**config.mk**
```make
export PLATFORM = ihp-sg13g2
export DESIGN_NAME = cas_fsk_player
export DESIGN_NICKNAME = d
export VERILOG_FILES = /design/src/rtl/cas_fsk_player.sv
export SDC_FILE = /design/constraint.sdc
export NUM_CORES = 1
export LEC_CHECK = 0
export ABC_AREA = 1
export BUFFER_PORTS_ARGS = -buffer_cell sg13g2_buf_4
export CORE_UTILIZATION = 59
export CTS_CLUSTER_DIAMETER = 40
export CTS_CLUSTER_SIZE = 5
export DETAILED_ROUTE_END_ITERATION = 8
export GPL_TIMING_DRIVEN = 0
export HOLD_SLACK_MARGIN = 0.08
export PLACE_DENSITY_LB_ADDON = 0.25
export RECOVER_POWER = 25
export SLEW_MARGIN = 20
export SYNTH_ARGS = -nofsm -noshare
export SYNTH_HDL_FRONTEND = slang
export SYNTH_SLANG_ARGS = --single-unit
```
**constraint.sdc**
```tcl
create_clock -name clk_sys -period 2.5 [get_ports clk_sys]
set_input_delay 0.375 -clock clk_sys [delete_from_list [all_inputs] [get_ports clk_sys]]
set_output_delay 0.375 -clock clk_sys [all_outputs]
set_load 0.02 [all_outputs]
```
**src/rtl/cas_fsk_player.sv**
```systemverilog
// Cassette image player: streams bytes from a synchronous tape RAM and regenerates
// the framed FSK tape waveform, with prefetch, pause/resume and end-of-image detection.
//
// state    | meaning
// ---------+------------------------------------------------
// EMPTY    | image length is zero, play ignored
// STOPPED  | at position 0, nothing loaded, waiting for play
// LD_RD    | read strobe for the first byte is out
// LD_CAP   | first byte captured into the shift register
// RUN      | emitting bits
// PAUSED   | play dropped mid-stream, counters frozen
// END      | last frame fully emitted, waiting for rewind
module cas_fsk_player #(
   parameter int   ADDR_W     = 18,
   parameter int   HALF0      = 17775,
   parameter int   STOP_BITS  = 2,
   parameter logic IDLE_LEVEL = 1'b0
) (
   input  logic              clk_sys,
   input  logic              reset,
   input  logic              ce,
   input  logic              play,
   input  logic              rewind,
   input  logic [ADDR_W-1:0] len,
   output logic [ADDR_W-1:0] mem_addr,
   output logic              mem_rd,
   input  logic [7:0]        mem_data,
   output logic              tape_o,
   output logic [ADDR_W-1:0] pos,
   output logic [2:0]        status
);
   localparam logic [2:0] S_EMPTY   = 3'd0;
   localparam logic [2:0] S_STOPPED = 3'd1;
   localparam logic [2:0] S_RUN     = 3'd2;
   localparam logic [2:0] S_PAUSED  = 3'd3;
   localparam logic [2:0] S_END     = 3'd4;
   localparam logic [2:0] S_LD_RD   = 3'd5;
   localparam logic [2:0] S_LD_CAP  = 3'd6;

   localparam int TW = $clog2(2 * HALF0);
   localparam logic [TW-1:0] T_LAST = TW'(2 * HALF0 - 1);
   localparam logic [TW-1:0] T_HALF = TW'(HALF0);
   localparam logic [TW-1:0] T_Q1   = TW'(HALF0 / 2);
   localparam logic [TW-1:0] T_Q3   = TW'(3 * HALF0 / 2);
   localparam logic [3:0]    B_LAST  = 4'(9 + STOP_BITS - 1);
   localparam logic [3:0]    B_STOP1 = 4'(STOP_BITS - 1);

   logic [2:0]        state;
   logic [ADDR_W-1:0] len_q;
   logic [ADDR_W-1:0] pos_nxt;
   logic [7:0]        sh;
   logic [7:0]        pf_buf;
   logic              pf_pend;
   logic [3:0]        bit_d;
   logic [TW-1:0]     tick_d;
   logic              bit_val;
   logic              level;

   // tick_d counts down through the bit; bit_d counts down through the frame
   always_comb begin
      bit_val = (bit_d == B_LAST) ? 1'b0 : sh[7];
      if (bit_val)
         level = (tick_d >= T_Q3) || ((tick_d >= T_Q1) && (tick_d < T_HALF));
      else
         level = (tick_d >= T_HALF);
      pos_nxt = pos + ADDR_W'(1);
      status  = ((state == S_LD_RD) || (state == S_LD_CAP)) ? S_RUN : state;
   end

   always_ff @(posedge clk_sys) begin
      if (reset) begin
         state    <= S_EMPTY;
         len_q    <= '0;
         pos      <= '0;
         mem_addr <= '0;
         mem_rd   <= 1'b0;
         pf_pend  <= 1'b0;
         pf_buf   <= '0;
         sh       <= '0;
         bit_d    <= '0;
         tick_d   <= '0;
         tape_o   <= IDLE_LEVEL;
      end else if (rewind) begin
         state    <= (len == '0) ? S_EMPTY : S_STOPPED;
         len_q    <= len;
         pos      <= '0;
         mem_addr <= '0;
         mem_rd   <= 1'b0;
         pf_pend  <= 1'b0;
         pf_buf   <= '0;
         tape_o   <= IDLE_LEVEL;
      end else begin
         mem_rd  <= 1'b0;
         pf_pend <= mem_rd && ((state == S_RUN) || (state == S_PAUSED));
         if (pf_pend)
            pf_buf <= mem_data;
         case (state)
            S_EMPTY: tape_o <= IDLE_LEVEL;
            S_STOPPED: begin
               tape_o <= IDLE_LEVEL;
               if (play) begin
                  state    <= S_LD_RD;
                  mem_rd   <= 1'b1;
                  mem_addr <= pos;
               end
            end
            S_LD_RD: state <= S_LD_CAP;
            S_LD_CAP: begin
               sh    <= mem_data;
               bit_d <= B_LAST;
               // the capture edge doubles as the first tick of the start bit
               if (play && ce) begin
                  state  <= S_RUN;
                  tape_o <= 1'b1;
                  tick_d <= T_LAST - TW'(1);
               end else begin
                  state  <= play ? S_RUN : S_PAUSED;
                  tick_d <= T_LAST;
               end
            end
            S_RUN, S_PAUSED: begin
               if (ce && !play) begin
                  state <= S_PAUSED;
               end else if (ce) begin
                  state  <= S_RUN;
                  tape_o <= level;
                  if (bit_d == B_STOP1 && tick_d == T_LAST && pos_nxt < len_q) begin
                     mem_rd   <= 1'b1;
                     mem_addr <= pos_nxt;
                  end
                  if (tick_d != '0) begin
                     tick_d <= tick_d - TW'(1);
                  end else begin
                     tick_d <= T_LAST;
                     if (bit_d == '0) begin
                        if (pos_nxt == len_q) begin
                           state <= S_END;
                        end else begin
                           sh    <= pf_buf;
                           pos   <= pos_nxt;
                           bit_d <= B_LAST;
                        end
                     end else begin
                        bit_d <= bit_d - 4'd1;
                        if (bit_d != B_LAST)
                           sh <= {sh[6:0], 1'b1};
                     end
                  end
               end
            end
            S_END: tape_o <= IDLE_LEVEL;
            default: state <= S_EMPTY;
         endcase
      end
   end
endmodule

```
# Word-level counts from Yosys, hierarchy flattened
# Index checks and enable logic that the tools add are counted.
[word_totals]
regBits = 96
inputBits = 31
output_inout_bits = 41
word_cells = 119
[op_classes]
addsub = 3
order_cmp = 5
eq_ne = 22
n_mux = 46
bitwise = 4
reduce_logical = 28
[ops]
columns = ["op", "n"]
rows = [
  ["$mux W18", 4],
  ["$mux W16", 3],
  ["$mux W8", 6],
  ["$pmux W18 S2", 1],
  ["$ge A16 B15 Y1 const B", 2],
  ["$pmux W16 S2", 1],
  ["$mux W3", 8],
  ["$mux W4", 5],
  ["$add A18 B1 Y18 const B", 1],
  ["$eq A18 B18 Y1", 1],
  ["$logic_not A18 Y1", 1],
  ["$lt A18 B18 Y1", 1],
  ["$eq A16 B16 Y1 const B", 1],
  ["$ge A16 B14 Y1 const B", 1],
  ["$lt A16 B15 Y1 const B", 1],
  ["$pmux W8 S2", 1],
  ["$reduce_bool A16 Y1", 1],
  ["$sub A16 B1 Y16 const B", 1],
  ["$pmux W3 S5", 1],
  ["$mux W1", 13],
  ["$reduce_and A6 Y1", 2],
  ["$ne A2 B2 Y1 const B", 5],
  ["$eq A3 B3 Y1 const B", 3],
  ["$ne A3 B3 Y1 const B", 3],
  ["other kinds (24)", 41],
]

# Depth between registers and ports, before layout
[depth]
ltp_word = 9
mapped_depth = 27
ltp_nobuf = 25

# Worst setup path after synthesis
# OpenSTA, ideal clock, no wires.
[synth_timing]
path_type = "register to register"
startpoint = "reg pos[0]"
endpoint = "reg mem_addr[16]"
setup_time_ps = 119
arrival_time_ps = 2179
required_time_ps = 2381
setup_slack_ps = 202
path_stages_with_launch = 23
path_buffers = 3
synth_period_minus_slack_ps = 2298
path_cell_list = "dfrbpq_1 buf_8 nand2_2 nor3_2 nand4_1 nor3_2 nand3_1 nor2_2 nand3_1 nor2_2 nand2_2 xnor2_1 nand2_1 o21ai_1 nor2b_2 nand2_1 nand2_1 nand2_2 nand2_2 buf_8 buf_16 nand2_1 nor2b_2"
[synth_between]
elab_chain_len = 5
word_cells_on_any_way = 9
classes_between = "1 x add/sub; 1 x order compare; 1 x eq/ne; 4 x mux; 2 x reduce/logical"
[synth_rtl]
columns = ["item", "line_no", "text"]
rows = [
  ["from (decl)", "29", "output logic [ADDR_W-1:0] pos,"],
  ["from (signal assigned)", "140", "pos <= pos_nxt;"],
  ["$add A18 B1 Y18 (*)", "66", "pos_nxt = pos + ADDR_W'(1);"],
  ["$lt A18 B18 Y1 / $mux W18 (equally long branches)", "127", "if (bit_d == B_STOP1 && tick_d == T_LAST && pos_nxt < len_q) begin"],
  ["$logic_and A1 B1 Y1 / $mux W18 (equally long branches)", "127, 124", ""],
  ["$ne A2 B2 Y1 (no line) / $mux W18 (equally long branches)", "n/a", ""],
  ["$reduce_and A5 Y1 (no line) / $pmux W18 S2 (equally long branches)", "n/a", ""],
  ["to (signal assigned)", "104", "mem_addr <= pos;"],
  ["to (signal assigned)", "129", "mem_addr <= pos_nxt;"],
  ["to (decl)", "25", "output logic [ADDR_W-1:0] mem_addr,"],
]
# Mark *: on every way between the ends. The rest lies on a longest branch, timed or not. The select of a mux whose other input is x is not followed.
# A chain may end at the register's enable or synchronous reset.

# Worst setup path after layout
[layout_timing]
startpoint = "reg pos[2]"
endpoint = "reg sh[0]"
[layout_between]
elab_chain_len = 4
[layout_rtl]
columns = ["item", "line_no", "text"]
rows = [
  ["$add A18 B1 Y18", "66", ""],
  ["$eq A18 B18 Y1", "136", "if (pos_nxt == len_q) begin"],
  ["$ne A3 B3 Y1 (no line)", "n/a", ""],
  ["$reduce_and A7 Y1 (no line)", "n/a", ""],
  ["to (signal assigned)", "109", "sh <= mem_data;"],
  ["to (signal assigned)", "139", "sh <= pf_buf;"],
  ["to (signal assigned)", "146", "sh <= {sh[6:0], 1'b1};"],
  ["to (decl)", "51", "logic [7:0] sh;"],
]
# No other way between the ends.

==> metrics.txt <==
HPWL Detailed=around 18 mm; Die W=~170 um; final count of hold timing violations=0; Synth area leaders=dfrbpq_1 (44%), nand2_1 (10%), a21oi_1 (7.6%), o21ai_1 (6.0%), inv_1 (5.5%); Top delay family on crit path=simple AND/OR/NAND/NOR gates; drt total wl=about 24 mm; initial antenna violation count=0; max-fanout violation count=1; post-synthesis simple-gate area fraction=between 20 and 30%; cell taking the most area after synthesis=dfrbpq_1; sequential share of power=between 60% and 70%; Post-Syn Instances=801; largest net degree at the start of global routing=17; DR vias/cell=5.827; share of the yosys chip area belonging to registers=between 40% and 50%; DR vias=approximately 6000; Hold Crit Class=input pin to flop; Synth top area share=a little over two fifths; # diodes=0; top layer in use=Metal5; switching share of power=between 10% and 20%; synth unique cells=33; unrepaired setup endpoints after global routing=yes; Filler cells=800; MaxCap Viol Count=0; wire per inst=23.24 um; clk slew on worst S/H paths=roughly 40 ps; CP startpoint kind=flop; ANT nets after route=0; die area=0.02900 mm2; synthesis-to-finish area growth=28.11%; Compound-Gate Fraction of Synth Area=between 10% and 20%; Sinks on Clock Net=96; Worst Setup Slack, final=-63.97 ps; internal power=0.002701 W; tapcell count=0; PwrDens=~230 mW/mm2; share of post-route cells with drive strength above 1=around 18%; slowest stage delay, CP=approximately 210 ps; drt initial violations=between 500 and 600; DP Area=0.01272 mm2; crit-path cells=inv_1 -> nor3_2 -> nand4_1 -> nor3_2 -> nand3_1 -> nor2_2 -> nand3_1 -> nor2_2 -> nand2_2 -> xnor2_1 -> buf_1 -> nor2_2 -> nor2_2 -> nand2_2 -> nor2_2 -> nand2_2 -> nand3_1 -> buf_8 -> buf_1 -> nor2_1 -> nor3_2; Global Route Usage Sum=about 11%; nets@finish=1080; Yosys warnings=1; DR DRC count=0; #FFs+latches synth=96; hold_buf cts=0; Clock Path Buffers=2; fmax=0.3900 GHz; CP Capture Type=flop; crit path DAT=roughly 2800 ps; critical path class=flop to flop; outcome=finished with violations; Metal3 WL post-DR=about 9.5 mm; wl on Metal2=12.97 mm; fin util=between 70 and 80%; max-slew violation count=0; clock latency on the worst-skew pair=340 ps; Final period util=102.6%; Row Count=35; Comb pwr share=approximately 7.4%; WL Metal4=around 1.9 mm; placed cell count=997; Clock power frac=between 20% and 30%; Core Area=between 0.015 and 0.02 mm2; NetSw=between 0.0005 and 0.0006 W; design area=roughly 0.014 mm2; required time of the critical path=around 2700 ps; RePlAce Congestion=~0.5; Crit path top cell by count=nor2_2; CP max-delay cell=dfrbpq_2; maximum vdd ir drop=just under 6 mV; TritonCTS Buffers=17; Starting Density=60.52%; vias in the first global route=about 5500; Critical Path Fanout Max=5; Die Y=170.3 um; failing checks=fanout limit, setup timing; Mapped Area=between 0.01 and 0.015 mm2; Lkg Pwr=346.6 nW; slew margin rel.=between 80 and 90%; Root Driver=buf_4; post-layout minimum cycle time=around 2600 ps; clk_skew=about 5.8 ps; non-filler cells, final=about 1000; worst slew pin tran=367.9 ps; top_reg_cell synth=dfrbpq_1; TNS Setup=-696.8 ps; post-synthesis xor/xnor area fraction=roughly 1.7%; Setup-failing EPs final=27; largest family of logic cells by synthesized area=simple AND/OR/NAND/NOR gates; first-pass GRT wire length=between 30 and 40 mm; CTS H-tree depth=4; CP bufs+invs=4; multiplexer share of the synthesized area=0%; Register Area=0.004710 mm2; CTS tree=built; count of input and output buffers=69; grt total ovfl=0; Syn Area/Cell=around 13 um2; area of the multi-input gates=~0.005 mm2; I/O pins=72; Pre-antenna DRT Iters=5
-- power groups by stage --
| stage | Sequential, W | Combinational [W] | Clock (W) |
|---|---|---|---|
| detailed placement | 0.00214 | 0.000217 | 0 |
| global route | 0.00212 | 0.000264 | 0.000945 |
| global placement | 0.00214 | 0.000204 | 0 |
| CTS | 0.00212 | 0.000221 | 0.000886 |
| finish | 0.00212 | 0.000240 | 0.000877 |
| floorplan | 0.00215 | 0.000131 | 0 |
-- state kept, by name, indices dropped and copies added (netlist names), 3 cells and up --
name      count
mem_addr     18
pf_buf        8
bit_d         4
tick_d       16
sh            8
len_q        18
state         3
pos          18
-- per-stage QoR --
step	setup slack [ps]	power [W]	hold WS, ps
after floorplan	201.7	0.002276	262.3
after global placement	-113.5	0.002346	281.9
after detailed placement	-657.9	0.002360	287.6
after CTS	-9.463	0.003226	194.3
after global routing	-197.2	0.003329	186.4
final	-63.97	0.003238	210.1
-- kinds of logic (layout without fill, tap and decap cells) --
logic type	after synthesis	in the layout
AO/OA/AOI/OAI	177	177
other	1	96
AND/OR/NAND/NOR	364	364
XOR/XNOR	13	13
buffers and inverters	150	301
flip-flops	96	96
-- cell type report --
cell class              count  share of cell area (%)
inverters                 112                   4.643
plain buffers              37                   3.672
repair buffers            135                   13.04
tie cells                  96                   5.036
flip-flops and latches     96                   34.05
clock buffers              17                   2.833
multi-input cells         554                   36.73
-- worst reg2reg max path: stages (launching register included) --
cell and delay, ps:
dfrbpq_2 210, inv_1 70, nor3_2 120, nand4_1 210, nor3_2 170, nand3_1 160
nor2_2 100, nand3_1 140, nor2_2 120, nand2_2 80, xnor2_1 160, buf_1 120
nor2_2 50, nor2_2 60, nand2_2 60, nor2_2 130, nand2_2 90, nand3_1 80
buf_8 90, buf_1 70, nor2_1 50, nor3_2 90
-- layer usage --
layer,vias to the layer above,track usage (%)
Metal3,309,15.59
Metal2,2715,30.11
Metal1,3072,-
Metal5,-,0
Metal4,5,0
-- Yosys cell counts (all sizes together) (4+ instances only) --
| library cell | number |
|---|---|
| a21oi | 90 |
| a221oi | 5 |
| a22oi | 7 |
| and3 | 4 |
| buf | 38 |
| dfrbpq | 96 |
| inv | 112 |
| nand2 | 160 |
| nand3 | 46 |
| nand3b | 5 |
| nand4 | 8 |
| nor2 | 81 |
| nor2b | 28 |
| nor3 | 21 |
| nor4 | 5 |
| o21ai | 72 |
| xnor2 | 12 |
-- repair_timing --
action                                 CTS  global route
endpoints found under the hold margin    0             0
resized for setup                       17            72
pin swaps                                8            17
setup buffers                            9            25
setup endpoints to repair               50            50
-- cell usage in the layout, fill, tap and decap left out, types with 5 or more instances in the layout --
cell type	Yosys	routed
buf_2	2	8
inv_1	110	109
nor2_1	69	63
nor2b_1	22	17
buf_8	8	28
o21ai_1	72	72
buf_1	21	77
buf_4	5	66
nand2_2	9	26
a21oi_1	90	84
nor4_1	5	5
nor2b_2	6	11
nand3_1	46	46
a21oi_2	0	6
buf_16	2	10
a22oi_1	7	7
nor3_2	10	10
dfrbpq_1	96	92
tiehi	1	96
nand4_1	8	8
xnor2_1	12	12
nor2_2	12	18
nand3b_1	5	5
nand2_1	151	134
nor3_1	11	11
a221oi_1	5	5
-- worst paths after layout --
kind	start	end	slack [ps]	depth (start not counted)
max reg2reg	pos[2]	sh[0]	-60	21
max	pos[2]	sh[0]	-60	21
min reg2reg	pf_buf[2]	pf_buf[2]	300	2
min	len[2]	len_q[2]	210	3
Power figures use the tool's default switching activity.
